**src/rtl/dino_pkg.sv**
```systemverilog
// Shared definitions for the dino game input path: PS/2 scan-code
// constants, parser state encoding and the held-key flag record.
package dino_pkg;

   localparam logic [7:0] SC_EXT   = 8'hE0;
   localparam logic [7:0] SC_BRK   = 8'hF0;
   localparam logic [7:0] SC_SPACE = 8'h29;
   localparam logic [7:0] SC_UP    = 8'h75;
   localparam logic [7:0] SC_DOWN  = 8'h72;
   localparam logic [7:0] SC_ENTER = 8'h5A;

   typedef enum logic [1:0] {
      PS_IDLE    = 2'd0,
      PS_EXT     = 2'd1,
      PS_BRK     = 2'd2,
      PS_EXT_BRK = 2'd3
   } parse_state_t;

   typedef struct packed {
      logic sp;   // space
      logic ua;   // extended up arrow
      logic da;   // extended down arrow
      logic en;   // enter
   } held_t;

   // Apply one make/break to the held flags; unmapped codes fall through untouched.
   // Keypad 75/72 (not extended) deliberately do not touch the arrow flags.
   function automatic held_t key_update(input held_t h, input logic ext,
                                        input logic make, input logic [7:0] code);
      held_t r;
      r = h;
      if (!ext && code == SC_SPACE) r.sp = make;
      if (!ext && code == SC_ENTER) r.en = make;
      if (ext && code == SC_UP)     r.ua = make;
      if (ext && code == SC_DOWN)   r.da = make;
      return r;
   endfunction

endpackage

```
**src/rtl/ps2_key_ctrl_if.sv**
```systemverilog
// PS/2 pins plus the dino command outputs of ps2_key_ctrl.
// master: the key controller; slave: the pin driver / command consumer.
interface ps2_key_ctrl_if;
   logic       ps2_clk;
   logic       ps2_data;
   logic       up;
   logic       down;
   logic       start;
   logic [7:0] scan_code;
   logic       scan_valid;
   logic       frame_err;

   modport master (
      input  ps2_clk, ps2_data,
      output up, down, start, scan_code, scan_valid, frame_err
   );

   modport slave (
      output ps2_clk, ps2_data,
      input  up, down, start, scan_code, scan_valid, frame_err
   );
endinterface

```
**src/rtl/ps2_key_ctrl_rx.sv**
```systemverilog
// ps2_rx: PS/2 receive front end. Synchronizes both pins, glitch-filters
// the clock, shifts 11-bit frames on filtered falling edges and checks
// start/stop/odd parity. Optional mid-frame watchdog under PS2_TIMEOUT_EN.
module ps2_rx #(
   parameter int FILT_LEN    = 8,
   parameter int TIMEOUT_CYC = 50000
) (
   input  logic       clk,
   input  logic       rst,
   input  logic       ps2_clk,
   input  logic       ps2_data,
   output logic [7:0] rx_byte,
   output logic       rx_valid,
   output logic       rx_err
);

   localparam int FILT_W = (FILT_LEN > 1) ? $clog2(FILT_LEN) : 1;
   localparam logic [FILT_W-1:0] FILT_LOAD = FILT_W'(FILT_LEN - 1);

   logic              clk_s1, clk_s2, dat_s1, dat_s2;
   logic              filt_clk;
   logic [FILT_W-1:0] filt_cnt;
   logic              fall;
   logic [3:0]        bit_cnt;
   logic [9:0]        shreg;
   logic              frame_good;
   logic              to_fire;

   // two-flop synchronizers; idle bus level is high
   always_ff @(posedge clk) begin
      if (rst) begin
         clk_s1 <= 1'b1;
         clk_s2 <= 1'b1;
         dat_s1 <= 1'b1;
         dat_s2 <= 1'b1;
      end else begin
         clk_s1 <= ps2_clk;
         clk_s2 <= clk_s1;
         dat_s1 <= ps2_data;
         dat_s2 <= dat_s1;
      end
   end

   // filtered clock flips only after FILT_LEN consecutive differing samples
   always_ff @(posedge clk) begin
      if (rst) begin
         filt_clk <= 1'b1;
         filt_cnt <= FILT_LOAD;
      end else if (clk_s2 == filt_clk) begin
         filt_cnt <= FILT_LOAD;
      end else if (filt_cnt == '0) begin
         filt_clk <= clk_s2;
         filt_cnt <= FILT_LOAD;
      end else begin
         filt_cnt <= filt_cnt - 1'b1;
      end
   end

   assign fall = filt_clk & ~clk_s2 & (filt_cnt == '0);

   // after 10 shifts: shreg[0]=start, shreg[8:1]=data, shreg[9]=parity; stop is live
   assign frame_good = ~shreg[0] & dat_s2 & (^shreg[9:1]);

`ifdef PS2_TIMEOUT_EN
   localparam int TO_W = (TIMEOUT_CYC > 1) ? $clog2(TIMEOUT_CYC) : 1;
   localparam logic [TO_W-1:0] TO_LOAD = TO_W'(TIMEOUT_CYC - 1);

   logic [TO_W-1:0] to_cnt;

   // watchdog counts idle cycles inside a frame, re-armed by every falling edge
   always_ff @(posedge clk) begin
      if (rst || fall || bit_cnt == 4'd0) begin
         to_cnt <= TO_LOAD;
      end else if (to_cnt != '0) begin
         to_cnt <= to_cnt - 1'b1;
      end
   end

   assign to_fire = (bit_cnt != 4'd0) & (to_cnt == '0) & ~fall;
`else
   localparam int unused_timeout_cyc = TIMEOUT_CYC;
   assign to_fire = 1'b0;
`endif

   // frame shifter and good/bad frame strobes
   always_ff @(posedge clk) begin
      if (rst) begin
         bit_cnt  <= 4'd0;
         shreg    <= '0;
         rx_byte  <= 8'h00;
         rx_valid <= 1'b0;
         rx_err   <= 1'b0;
      end else begin
         rx_valid <= 1'b0;
         rx_err   <= 1'b0;
         if (fall) begin
            if (bit_cnt == 4'd10) begin
               bit_cnt <= 4'd0;
               if (frame_good) begin
                  rx_byte  <= shreg[8:1];
                  rx_valid <= 1'b1;
               end else begin
                  rx_err <= 1'b1;
               end
            end else begin
               shreg   <= {dat_s2, shreg[9:1]};
               bit_cnt <= bit_cnt + 4'd1;
            end
         end else if (to_fire) begin
            bit_cnt <= 4'd0;
            rx_err  <= 1'b1;
         end
      end
   end

endmodule

```
**src/rtl/ps2_key_ctrl.sv**
```systemverilog
// ps2_key_ctrl: PS/2 keyboard to dino commands (up, down, start).
// Optional macro PS2_TIMEOUT_EN enables the mid-frame watchdog in ps2_rx.
//
//  state      | meaning
//  PS_IDLE    | no prefix pending; next byte is a plain make (or a prefix)
//  PS_EXT     | E0 seen; next byte is an extended make (or F0)
//  PS_BRK     | F0 seen; next byte is a plain break
//  PS_EXT_BRK | E0 F0 seen; next byte is an extended break
module ps2_key_ctrl
   import dino_pkg::*;
#(
   parameter int FILT_LEN    = 8,
   parameter int TIMEOUT_CYC = 50000
) (
   input  logic           clk_25MHz,
   input  logic           rst,
   ps2_key_ctrl_if.master bus
);

   logic [7:0]   rx_byte;
   logic         rx_valid;
   logic         rx_err;

   parse_state_t state, state_nxt;
   held_t        held, held_nxt;
   logic         start_nxt, up_nxt, down_nxt;
   logic         up_q, down_q, start_q;

   ps2_rx #(
      .FILT_LEN    (FILT_LEN),
      .TIMEOUT_CYC (TIMEOUT_CYC)
   ) u_rx (
      .clk      (clk_25MHz),
      .rst      (rst),
      .ps2_clk  (bus.ps2_clk),
      .ps2_data (bus.ps2_data),
      .rx_byte  (rx_byte),
      .rx_valid (rx_valid),
      .rx_err   (rx_err)
   );

   // prefix parsing and key-map update for each good byte
   always_comb begin
      state_nxt = state;
      held_nxt  = held;
      start_nxt = 1'b0;
      if (rx_valid) begin
         unique case (state)
            PS_IDLE: begin
               if (rx_byte == SC_EXT) begin
                  state_nxt = PS_EXT;
               end else if (rx_byte == SC_BRK) begin
                  state_nxt = PS_BRK;
               end else begin
                  held_nxt  = key_update(held, 1'b0, 1'b1, rx_byte);
                  start_nxt = (rx_byte == SC_ENTER) & ~held.en;
               end
            end
            PS_EXT: begin
               if (rx_byte == SC_BRK) begin
                  state_nxt = PS_EXT_BRK;
               end else begin
                  held_nxt  = key_update(held, 1'b1, 1'b1, rx_byte);
                  state_nxt = PS_IDLE;
               end
            end
            PS_BRK: begin
               held_nxt  = key_update(held, 1'b0, 1'b0, rx_byte);
               state_nxt = PS_IDLE;
            end
            PS_EXT_BRK: begin
               held_nxt  = key_update(held, 1'b1, 1'b0, rx_byte);
               state_nxt = PS_IDLE;
            end
            default: state_nxt = PS_IDLE;
         endcase
      end
      up_nxt   = held_nxt.sp | held_nxt.ua;
      down_nxt = held_nxt.da & ~up_nxt;
   end

   // parser state, held flags and registered command outputs
   always_ff @(posedge clk_25MHz) begin
      if (rst) begin
         state   <= PS_IDLE;
         held    <= '0;
         up_q    <= 1'b0;
         down_q  <= 1'b0;
         start_q <= 1'b0;
      end else begin
         state   <= state_nxt;
         held    <= held_nxt;
         up_q    <= up_nxt;
         down_q  <= down_nxt;
         start_q <= start_nxt;
      end
   end

   assign bus.up         = up_q;
   assign bus.down       = down_q;
   assign bus.start      = start_q;
   assign bus.scan_code  = rx_byte;
   assign bus.scan_valid = rx_valid;
   assign bus.frame_err  = rx_err;

endmodule

```
**src/flat_wrapper.sv**
```systemverilog
// flat-port wrapper written by rule: the top's interface ports become plain ports
module ps2_key_ctrl_flat import dino_pkg::*;
#(
   parameter int FILT_LEN    = 8,
   parameter int TIMEOUT_CYC = 50000
)
  (clk_25MHz, rst, bus_ps2_clk, bus_ps2_data, bus_up, bus_down, bus_start, bus_scan_code, bus_scan_valid, bus_frame_err);
  ps2_key_ctrl_if bus_i ();
  input  logic clk_25MHz;
  input  logic rst;
  input wire logic [$bits(bus_i.ps2_clk)-1:0] bus_ps2_clk;
  input wire logic [$bits(bus_i.ps2_data)-1:0] bus_ps2_data;
  output wire logic [$bits(bus_i.up)-1:0] bus_up;
  output wire logic [$bits(bus_i.down)-1:0] bus_down;
  output wire logic [$bits(bus_i.start)-1:0] bus_start;
  output wire logic [$bits(bus_i.scan_code)-1:0] bus_scan_code;
  output wire logic [$bits(bus_i.scan_valid)-1:0] bus_scan_valid;
  output wire logic [$bits(bus_i.frame_err)-1:0] bus_frame_err;
  assign bus_i.ps2_clk = bus_ps2_clk;
  assign bus_i.ps2_data = bus_ps2_data;
  assign bus_up = bus_i.up;
  assign bus_down = bus_i.down;
  assign bus_start = bus_i.start;
  assign bus_scan_code = bus_i.scan_code;
  assign bus_scan_valid = bus_i.scan_valid;
  assign bus_frame_err = bus_i.frame_err;
  ps2_key_ctrl #(.FILT_LEN(FILT_LEN), .TIMEOUT_CYC(TIMEOUT_CYC)) u_core (.clk_25MHz(clk_25MHz), .rst(rst), .bus(bus_i));
endmodule
```
**config.mk**
```make
export PLATFORM = asap7
export DESIGN_NAME = ps2_key_ctrl_flat
export DESIGN_NICKNAME = d
export VERILOG_FILES = /design/src/rtl/dino_pkg.sv /design/src/rtl/ps2_key_ctrl_if.sv /design/src/rtl/ps2_key_ctrl_rx.sv /design/src/rtl/ps2_key_ctrl.sv /design/src/flat_wrapper.sv
export SDC_FILE = /design/constraint.sdc
export NUM_CORES = 1
export LEC_CHECK = 0
export BUFFER_PORTS_ARGS = -buffer_cell BUFx3_ASAP7_75t_R
export CORE_ASPECT_RATIO = 0.7
export CORE_UTILIZATION = 55
export CORNER = WC
export CTS_BUF_LIST = BUFx8_ASAP7_75t_R
export DETAILED_ROUTE_END_ITERATION = 7
export GPL_TIMING_DRIVEN = 0
export HOLD_SLACK_MARGIN = 3.0
export PLACE_DENSITY = 0.86
export SKIP_CTS_REPAIR_TIMING = 1
export SYNTH_ARGS = -nofsm -noshare
export SYNTH_HDL_FRONTEND = slang
export SYNTH_HIERARCHICAL = 1
export SYNTH_MINIMUM_KEEP_SIZE = 0
export SYNTH_SLANG_ARGS = --single-unit
```
**constraint.sdc**
```tcl
# times in ps, capacitances in fF
create_clock -name clk_25MHz -period 1280 [get_ports clk_25MHz]
set_clock_uncertainty 5 [all_clocks]
set_input_delay 64 -clock clk_25MHz [delete_from_list [all_inputs] [get_ports clk_25MHz]]
set_output_delay 64 -clock clk_25MHz [all_outputs]
set_load 2 [all_outputs]
```
* Word-level counts from Yosys, hierarchy flattened *
Cells that the tools add are included.

operators by class
  multipliers = 0
  bitwise logic cells = 18
  reductions and logical operators = 12
  mux-type cells = 21
  $add $sub $neg = 2
  eq/ne operators = 16
  divide/modulo/power cells = 0
  shift operators = 0
  magnitude comparators = 0

operator list
  cell                                                   count
  equality test 8 x 7 -> 1 bit, second input constant    3
  2-to-1 mux 4 bit                                       5
  equality test 8 bit, second input constant             2
  case mux 4 bit (4 select lines)                        1
  inverter 1 bit                                         11
  2-to-1 mux 1 bit                                       10
  XOR reduction 9 bit                                    1
  equality test 8 x 6 -> 1 bit, second input constant    1
  AND reduction 7 bit                                    1
  AND 1 bit                                              6
  2-to-1 mux 2 bit                                       3
  case mux 2 bit (3 select lines)                        1
  AND reduction 2 bit                                    3
  OR reduction 3 bit                                     2
  OR reduction 5 bit                                     1
  adder 4 x 1 -> 4 bit, second input constant            1
  equality test 2 bit, second input constant             2
  equality test 4 bit, second input constant             1
  inequality test 2 x 1 -> 1 bit, second input constant  2
  inequality test 2 bit, second input constant           2
  zero test 3 bit                                        1
  2-to-1 mux 3 bit                                       1
  inequality test 3 x 1 -> 1 bit, second input constant  1
  AND reduction 3 bit                                    1
  6 further kinds                                        6

word-level totals
  bits in writable memories = 0
  latch bits = 0
  memories = 0
  logic and storage cells = 88
  register bits = 41
  bits in read-only memories = 0
  input bits = 4

* Logic depth before layout (Yosys ltp) *
Gate-level depths: netlist of run 1.

  depth after elaboration = 9
  mapped depth = 8
  gate-level depth less buffers = 6

* Cells and area by module *
The synthesis of run 1 kept the hierarchy.

by module, submodules not included
  module        area each (um^2)  times used  sequential area each (um^2)  cells an instance
  ps2_rx        22.147            1           9.331                        168
  ps2_key_ctrl  8.281             1           2.624                        65

* Worst setup path after synthesis of run 1 *
No wires, ideal clock.

  kind = register to register
  start = register u_core.u_rx.filt_cnt[0]
  end = register u_core.u_rx.rx_byte[4]
  path slack = 849.5 ps
  buffers on the path = 2
  arrival = 398.6 ps
  setup time = 26.9 ps
  required time = 1248.1 ps
  period minus slack after synthesis = 430.5 ps
  stages on the path, launching flop included = 9
  cell sequence = DFFHQNx1 -> AND2x4 -> NAND2x1 -> OR3x1 -> OR2x2 -> BUFx3 -> NOR3x1 -> OA211x2 -> BUFx6f

between the ends
  cells in the longest elaborated chain, start to end = 3

RTL lines
  item                                  line                    source
  from (decl)                           ps2_key_ctrl_rx.sv:22   logic [FILT_W-1:0] filt_cnt;
  from (signal assigned)                ps2_key_ctrl_rx.sv:55   filt_cnt <= filt_cnt - 1'b1;
  zero test 3 bit                       ps2_key_ctrl_rx.sv:59   assign fall = filt_clk & ~clk_s2 & (filt_cnt == '0);
  AND 1 bit                             ps2_key_ctrl_rx.sv:59
  AND reduction 3 bit (no source line)  n/a
  to (signal assigned)                  ps2_key_ctrl_rx.sv:100  rx_byte <= shreg[8:1];
  to (decl)                             ps2_key_ctrl_rx.sv:12   output logic [7:0] rx_byte,

No other way between the ends.
A chain may end at the register's enable or synchronous reset.

* Worst setup path after layout of run 1 *
  start = register u_core.u_rx.shreg[6]
  end = register u_core.u_rx.rx_byte[5]

between the ends
  cells in the longest elaborated chain, start to end = 3

RTL lines
  item                                  line                    source
  from (decl)                           ps2_key_ctrl_rx.sv:25   logic [9:0] shreg;
  from (signal assigned)                ps2_key_ctrl_rx.sv:106  shreg <= {dat_s2, shreg[9:1]};
  XOR reduction 9 bit                   ps2_key_ctrl_rx.sv:62   assign frame_good = ~shreg[0] & dat_s2 & (^shreg[9:1]);
  AND 1 bit                             ps2_key_ctrl_rx.sv:62
  AND reduction 3 bit (no source line)  n/a

Several ways; a longest one is shown, not always the timed one.

==> metrics.yaml, run 1 <==
yosys:
  syn_inst: 233
  ys_warn_count: 34
  syn-num-nets: 237
  synth_area_leaders: "DFFHQNx1 (39%), OA211x2 (8.0%), INVx1 (5.7%), AO21x1 (4.6%), BUFx6f (4.3%)"
  synth.most_common_cell: "DFFHQNx1"
  yosysSeqAreaShare_pct: 39.3
  yosys.area.top_type: "DFFHQNx1"
  postSynthAreaPerCell_sq_um: 0.131
  synth_flop_cell: "DFFHQNx1"
  synthTopCellsByCount: "DFFHQNx1 (41), INVx1 (40), OA211x2 (21), BUFx2 (17), AO21x1 (16)"
  synth_top_area_share_pct: 39.3
  yosys_register_bits: 41
  async_reset_ff_share_pct: 0
  synth_area_sq_um: 30.4
  synth_cell_types: 31
routing:
  drtAntennaViolNets: 0
  initialDrtViolationCount: 22
  drtPass1Iterations: 3
  via_per_inst: 6.36
  wirelength_um: 466
  drc: 0
  vias: 1915
  drt-wirelength-per-cell_um: 1.55
sta:
  timing.final.ws_setup_ps: 817
  drv_slew: 0
  slew_headroom_pct: 63.5
  fmax_mhz: 2160
  grt_setup_unrepaired: "no"
  final-setup-viol-count: 0
  finalSetupTns_ps: 0
  tightest_slew_ps: 117
  hold_viol: 0
  post-route-period-util_pct: 36.2
  period_needed_ps: 463
floorplanning:
  die_h_um: 8.22
  core_sq_um: 52.6
  dieArea_sq_um: 89.5
  io_pins: 17
  rows: 22
  start_util_pct: 57.8
  fp.dieW_um: 10.9
cts:
  path_clk_slew_ps: 24
  h-tree-depth: 2
  numCtsBuffers: 5
  cts_tree: "done"
  insertion_delay_ps: 68
  clock-sinks: 41
  cts.path.max_buffers: 2
  cts-root-buf: "BUFx8"
flow_run:
  cap_violations: 0
pwr:
  sw_frac_of_total_pct: 19.8
  p_leak_nw: 533
  power.density_nw_per_um2: 1590
  p_sw_uw: 10.8
  power.total_uw: 54.5
  combPwrFrac_pct: 2.8
  p_int_uw: 43.2
  pwr-share-seq_pct: 55.4
  ir_drop_v: 0.000882
  pwr-share-clk_pct: 41.8
critical_path:
  cp_max_fo: 10
  slowest_stage: "DFFHQNx1"
  start_kind: "flip-flop"
  setup.worst_path.class: "flip-flop to flip-flop"
  r2r_slack_ps: 817
  reg2regPathDepth: 7
  worstPathRequired_ps: 1341
  r2r_end: "u_core/u_rx/rx_byte[5]"
  max_stage_delay_ps: 86
  end_kind: "flip-flop"
  crit_top_cell: "XNOR2x1"
  rr_startpoint: "u_core/u_rx/shreg[6]"
  path_cells: "XNOR2x2, XNOR2x1, XNOR2x1, XNOR2x1, NOR3x1, OA211x2, BUFx6f"
  arrival_ps: 524
outcome:
  outcome: "finished, final reports clean"
grt:
  grt_pass1_wl_um: 760
  grt-ovfl-total: 0
  grt_max_degree: 13
  grtUsageTotal_pct: 6.56
  grt_pass1_vias: 1698
placed_design:
  gp_congestion: 0.517
  dp_slack_ps: 822
  dp.cells: 293
  io_buffers: 16
  dp_hpwl_um: 354
hold_path:
  hp-start: "rst"
  worstHoldPathCells: 2
  hold_class: "input port to flip-flop"
  holdPathEnd: "u_core/held[2]"
layout:
  fin_cells: 301
  nFillCells: 261
  drive_gt1_share_pct: 42.4
  finalNetCount: 260
  synthToLayoutAreaGrowth_pct: 12.7
  diodes: 0
==> metal layers <==
layer	global-route usage, %	wire [um]	vias up
M1	-	-	805
M2	16.1	209	1007
M3	11.9	212	86
M4	2.12	32	17
M5	1.97	11	0
M6	0	0	0
M7	0	0	-
==> cell usage in the layout (no fill, tap or decap), types with 6 or more instances in the layout <==
cell type	instances
BUFx2	17
BUFx6f	9
OR4x1	9
NAND2x1	10
XNOR2x2	8
AO21x1	16
OR3x1	6
INVx1	41
OA211x2	21
BUFx3	17
DFFHQNx1	41
BUFx8	6
==> area by class of cell <==
cell class / count / area [sq um] / share of cell area (%)
multi-input combinational: 121 / 13.9 / 40.4
clock inverter: 2 / 0.117 / 0.340
tap: 44 / 1.28 / 3.74
sequential: 41 / 12.0 / 34.9
timing repair buffer: 16 / 1.40 / 4.08
clock buffer: 6 / 1.05 / 3.06
buffer: 27 / 2.64 / 7.70
inverter: 44 / 1.98 / 5.78
==> critical path, delay by kind of cell (launching register included) <==
family	cells	cell delay, ps
buffers and inverters	1	27
DFF	1	86
and+or+nand+nor	1	72
AOI/OAI and AO/OA	1	71
xor gates and xnor gates	4	197
==> worst max path at each step <==
stage                                       start                     end  cells past startpoint
final                        u_core/u_rx/shreg[6]  u_core/u_rx/rx_byte[5]                      7
after global routing         u_core/u_rx/shreg[6]  u_core/u_rx/rx_byte[5]                      7
after CTS                    u_core/u_rx/shreg[6]  u_core/u_rx/rx_byte[5]                      7
after detailed placement     u_core/u_rx/shreg[6]  u_core/u_rx/rx_byte[5]                      7
after global placement       u_core/u_rx/shreg[7]  u_core/u_rx/rx_byte[6]                      7
after floorplan           u_core/u_rx/filt_cnt[0]  u_core/u_rx/rx_byte[4]                      8
==> per-stage QoR <==
step           instance area (sq um)  utilization, %  hold slack, ps
2_1_floorplan                   30.4               -            50.3
3_3_place_gp                    33.1            62.9            62.7
3_5_place_dp                    33.1            62.9            63.3
4_1_cts                         34.3            65.2            13.0
5_1_grt                         34.3            65.2            13.3
6_report                        34.3            65.2            12.7
==> power by group through the flow <==
stage          sequential (mW)  clock, mW  combinational, mW
3_5_place_dp            0.0312          0            0.00154
3_3_place_gp            0.0312          0            0.00152
4_1_cts                 0.0302     0.0229            0.00154
6_report                0.0302     0.0228            0.00153
5_1_grt                 0.0302     0.0237            0.00160
2_1_floorplan           0.0312          0            0.00110
==> state kept, by name, indices dropped and copies added (netlist names), 2 cells and up <==
| register | cells |
|---|---|
| u_core/u_rx/shreg | 10 |
| u_core/state | 2 |
| u_core/u_rx/bit_cnt | 4 |
| u_core/u_rx/rx_byte | 8 |
| u_core/u_rx/filt_cnt | 3 |
| u_core/held | 4 |
==> cells by family (layout without fill, tap and decap cells) <==
family	after synthesis	in the layout	synth area share [%]
xor gates and xnor gates	13	13	7.00
DFF	41	41	39.3
AOI/OAI and AO/OA	45	45	16.2
and+or+nand+nor	63	63	22.3
buffers and inverters	71	95	15.2
Power figures use the tool's default switching activity.
==> run 2: changes to the inputs <==
- ABC_AREA: unset -> 1
- PLACE_DENSITY: 0.86 -> 0.88
- clock period: 1280 -> 410 ps (I/O delays scaled with it)
==> metrics.yaml, run 2 <==
pwr:
  p_leak_nw: 541  # was 533 nW
  combPwrFrac_pct: 3.5  # was 2.8%
  p_sw_uw: 36.4  # was 10.8 uW
  pwr-share-seq_pct: 54.1  # was 55.4%
  ir_drop_v: 0.00149  # was 0.000882 V
  pwr-share-clk_pct: 42.4  # was 41.8%
  power.density_nw_per_um2: 4420  # was 1590 nW/um^2
  sw_frac_of_total_pct: 20.9  # was 19.8%
  power.total_uw: 174  # was 54.5 uW
  p_int_uw: 137  # was 43.2 uW
floorplanning:
  die_h_um: 8.64  # was 8.22 um
  start_util_pct: 56.5  # was 57.8%
  io_pins: 17  # unchanged
  dieArea_sq_um: 99.1  # was 89.5 sq um
  core_sq_um: 61.2  # was 52.6 sq um
  fp.dieW_um: 11.5  # was 10.9 um
  rows: 24  # was 22
routing:
  wl_m4_um: 45  # was 32 um
  wl_m3_um: 263  # was 212 um
  vias: 2235  # was 1915
  drtPass1Iterations: 3  # unchanged
  wirelength_um: 553  # was 466 um
  initialDrtViolationCount: 34  # was 22
  drc: 0  # unchanged
  via_per_inst: 6.33  # was 6.36
  drtAntennaViolNets: 0  # unchanged
  drt-wirelength-per-cell_um: 1.57  # was 1.55 um
  wl_m2_um: 232  # was 209 um
yosys:
  yosys.area_share.simple_pct: 33.0  # was 22.3%
  synthAdderAreaFrac_pct: 0  # unchanged
  synthTopCellsByCount: "INVx1 (46), DFFHQNx1 (41), NOR2x1 (21), NAND2x1 (19)"  # was DFFHQNx1 (41), INVx1 (40), OA211x2 (21), BUFx2 (17), AO21x1 (16)
  syn-num-nets: 277  # was 237
  ys_warn_count: 34  # unchanged
  yosys_register_bits: 41  # unchanged
  yosys.area.top_type: "DFFHQNx1"  # unchanged
  synth_top_area_share_pct: 34.6  # was 39.3%
  synth_xor_area_share_pct: 3.71  # was 7.00%
  synth_comb_area_leader: "simple AND/OR/NAND/NOR gates"  # unchanged
  synth_flop_cell: "DFFHQNx1"  # unchanged
  postSynthAreaPerCell_sq_um: 0.127  # was 0.131 sq um
  synth.most_common_cell: "INVx1"  # was DFFHQNx1
  async_reset_ff_share_pct: 0  # unchanged
  syn_inst: 273  # was 233
  synth_cell_types: 31  # unchanged
  synth_area_sq_um: 34.6  # was 30.4 sq um
  yosysSeqAreaShare_pct: 34.6  # was 39.3%
  synth_area_leaders: "DFFHQNx1 (35%), OAI21x1 (6.1%), NAND3x1 (6.0%), INVx1 (5.8%), AOI21x1 (5.4%)"  # was DFFHQNx1 (39%), OA211x2 (8.0%), INVx1 (5.7%), AO21x1 (4.6%), BUFx6f (4.3%)
  synth_compound_area_share_pct: 19.3  # was 16.2%
sta:
  timing.final.ws_setup_ps: 7.94  # was 817 ps
  grt_setup_unrepaired: "yes"  # was no
  hold_viol: 0  # unchanged
  fmax_mhz: 2490  # was 2160 MHz
  slew_headroom_pct: 54.8  # was 63.5%
  post-route-period-util_pct: 98.1  # was 36.2%
  final-setup-viol-count: 0  # unchanged
  tightest_slew_ps: 145  # was 117 ps
  finalSetupTns_ps: 0  # unchanged
  drv_slew: 0  # unchanged
  whs_ps: 5.90  # was 12.7 ps
  period_needed_ps: 402  # was 463 ps
critical_path:
  end_kind: "flip-flop"  # unchanged
  r2r_end: "u_core/u_rx/rx_valid"  # was u_core/u_rx/rx_byte[5]
  worstPathRequired_ps: 455  # was 1341 ps
  arrival_ps: 447  # was 524 ps
  reg2regPathDepth: 8  # was 7
  setup.worst_path.class: "flip-flop to flip-flop"  # unchanged
  rr_startpoint: "u_core/u_rx/shreg[1]"  # was u_core/u_rx/shreg[6]
  r2r_slack_ps: 8  # was 817 ps
  start_kind: "flip-flop"  # unchanged
  cp_max_fo: 5  # was 10
layout:
  top_regs: "u_core/u_rx/shreg (10), u_core/u_rx/rx_byte (8)"  # unchanged
  drive_gt1_share_pct: 37.4  # was 42.4%
  finalNetCount: 308  # was 260
  synthToLayoutAreaGrowth_pct: 13.7  # was 12.7%
  final_cell_mix: "INVx1 (46), DFFHQNx1 (41), NOR2x1 (21)"  # was INVx1 (41), DFFHQNx1 (41), OA211x2 (21)
  regMostFlops: "u_core/u_rx/shreg"  # unchanged
  fin_util_pct: 64.3  # was 65.2%
  fin_cells: 353  # was 301
  finalInstanceArea_sq_um: 39.4  # was 34.3 sq um
  largest_reg_flops: 10  # unchanged
  final_common_cell: "INVx1"
  diodes: 0  # unchanged
placed_design:
  io_buffers: 16  # unchanged
  dp_hpwl_um: 430  # was 354 um
  gp_congestion: 0.525  # was 0.517
  dp_slack_ps: -13.1  # was 822 ps
  placed_area_sq_um: 37.4  # was 33.1 sq um
  dp.cells: 337  # was 293
grt:
  grt_pass1_vias: 2057  # was 1698
  grt_pass1_wl_um: 894  # was 760 um
  grt_max_degree: 14  # was 13
  grt-ovfl-total: 0  # unchanged
  grtUsageTotal_pct: 7.01  # was 6.56%
hold_path:
  worstHoldPathCells: 3  # was 2
  holdPathEnd: "u_core/u_rx/dat_s1"  # was u_core/held[2]
  hp-start: "bus_ps2_data"  # was rst
  hold_class: "input port to flip-flop"  # unchanged
cts:
  insertion_delay_ps: 70  # was 68 ps
  numCtsBuffers: 5  # unchanged
  cts_tree: "done"  # unchanged
  cts.path.max_buffers: 2  # unchanged
  h-tree-depth: 2  # unchanged
  cts-root-buf: "BUFx8"  # unchanged
  path_clk_slew_ps: 25  # was 24 ps
  clock-sinks: 41  # unchanged
flow_run:
  cap_violations: 0  # unchanged
outcome:
  outcome: "finished, final reports clean"  # unchanged
==> run 2: per-layer routing <==
layer  part of all wire, %  track usage (%)
M2                      42             16.1
M3                      48             13.2
M4                     8.1             2.87
M5                     2.0             1.94
M6                       0                0
M7                       0                0
==> run 2: worst max-delay path by stage <==
stage / slack (ps) / from / to / cells past startpoint
floorplan: 8 / u_core/u_rx/shreg[2] / u_core/u_rx/rx_valid / 8
global placement: -4 / u_core/u_rx/shreg[2] / u_core/u_rx/rx_valid / 8
detailed placement: -13 / u_core/u_rx/shreg[4] / u_core/u_rx/rx_valid / 8
CTS: -9 / u_core/u_rx/shreg[4] / u_core/u_rx/rx_valid / 8
global route: -2 / u_core/u_rx/shreg[3] / u_core/u_rx/rx_byte[6] / 9
finish: 8 / u_core/u_rx/shreg[1] / u_core/u_rx/rx_valid / 8
==> run 2: power groups by stage <==
stage / registers (mW) / clock network, mW / logic, mW
global route: 0.0940 / 0.0769 / 0.00647
CTS: 0.0941 / 0.0739 / 0.00580
finish: 0.0940 / 0.0736 / 0.00617
global placement: 0.0973 / 0 / 0.00565
detailed placement: 0.0973 / 0 / 0.00577
floorplan: 0.0972 / 0 / 0.00455
==> run 2: cell families after synthesis <==
kind of cell,after synthesis
XOR/XNOR,8
AND/OR/NAND/NOR,101
AO/OA/AOI/OAI,61
buffers and inverters,62
flip-flops,41
==> run 2: area by class of cell <==
type | instances | area (sq um)
timing repair buffer | 23 | 1.91
tap | 48 | 1.40
sequential | 41 | 12.0
multi-input combinational | 171 | 19.6
buffer | 9 | 0.816
clock buffer | 6 | 1.05
inverter | 53 | 2.46
clock inverter | 2 | 0.160
fill | 290 | 21.9
==> run 2: worst max-delay path, cell delays in order (launching register included) <==
cell and delay [ps]:
DFFHQNx1 94, XOR2x2 72, NAND2x1 20, AOI21x1 26
NOR2x2 31, NAND2x2 30, INVx3 22, NOR2x2 35
AND3x4 47
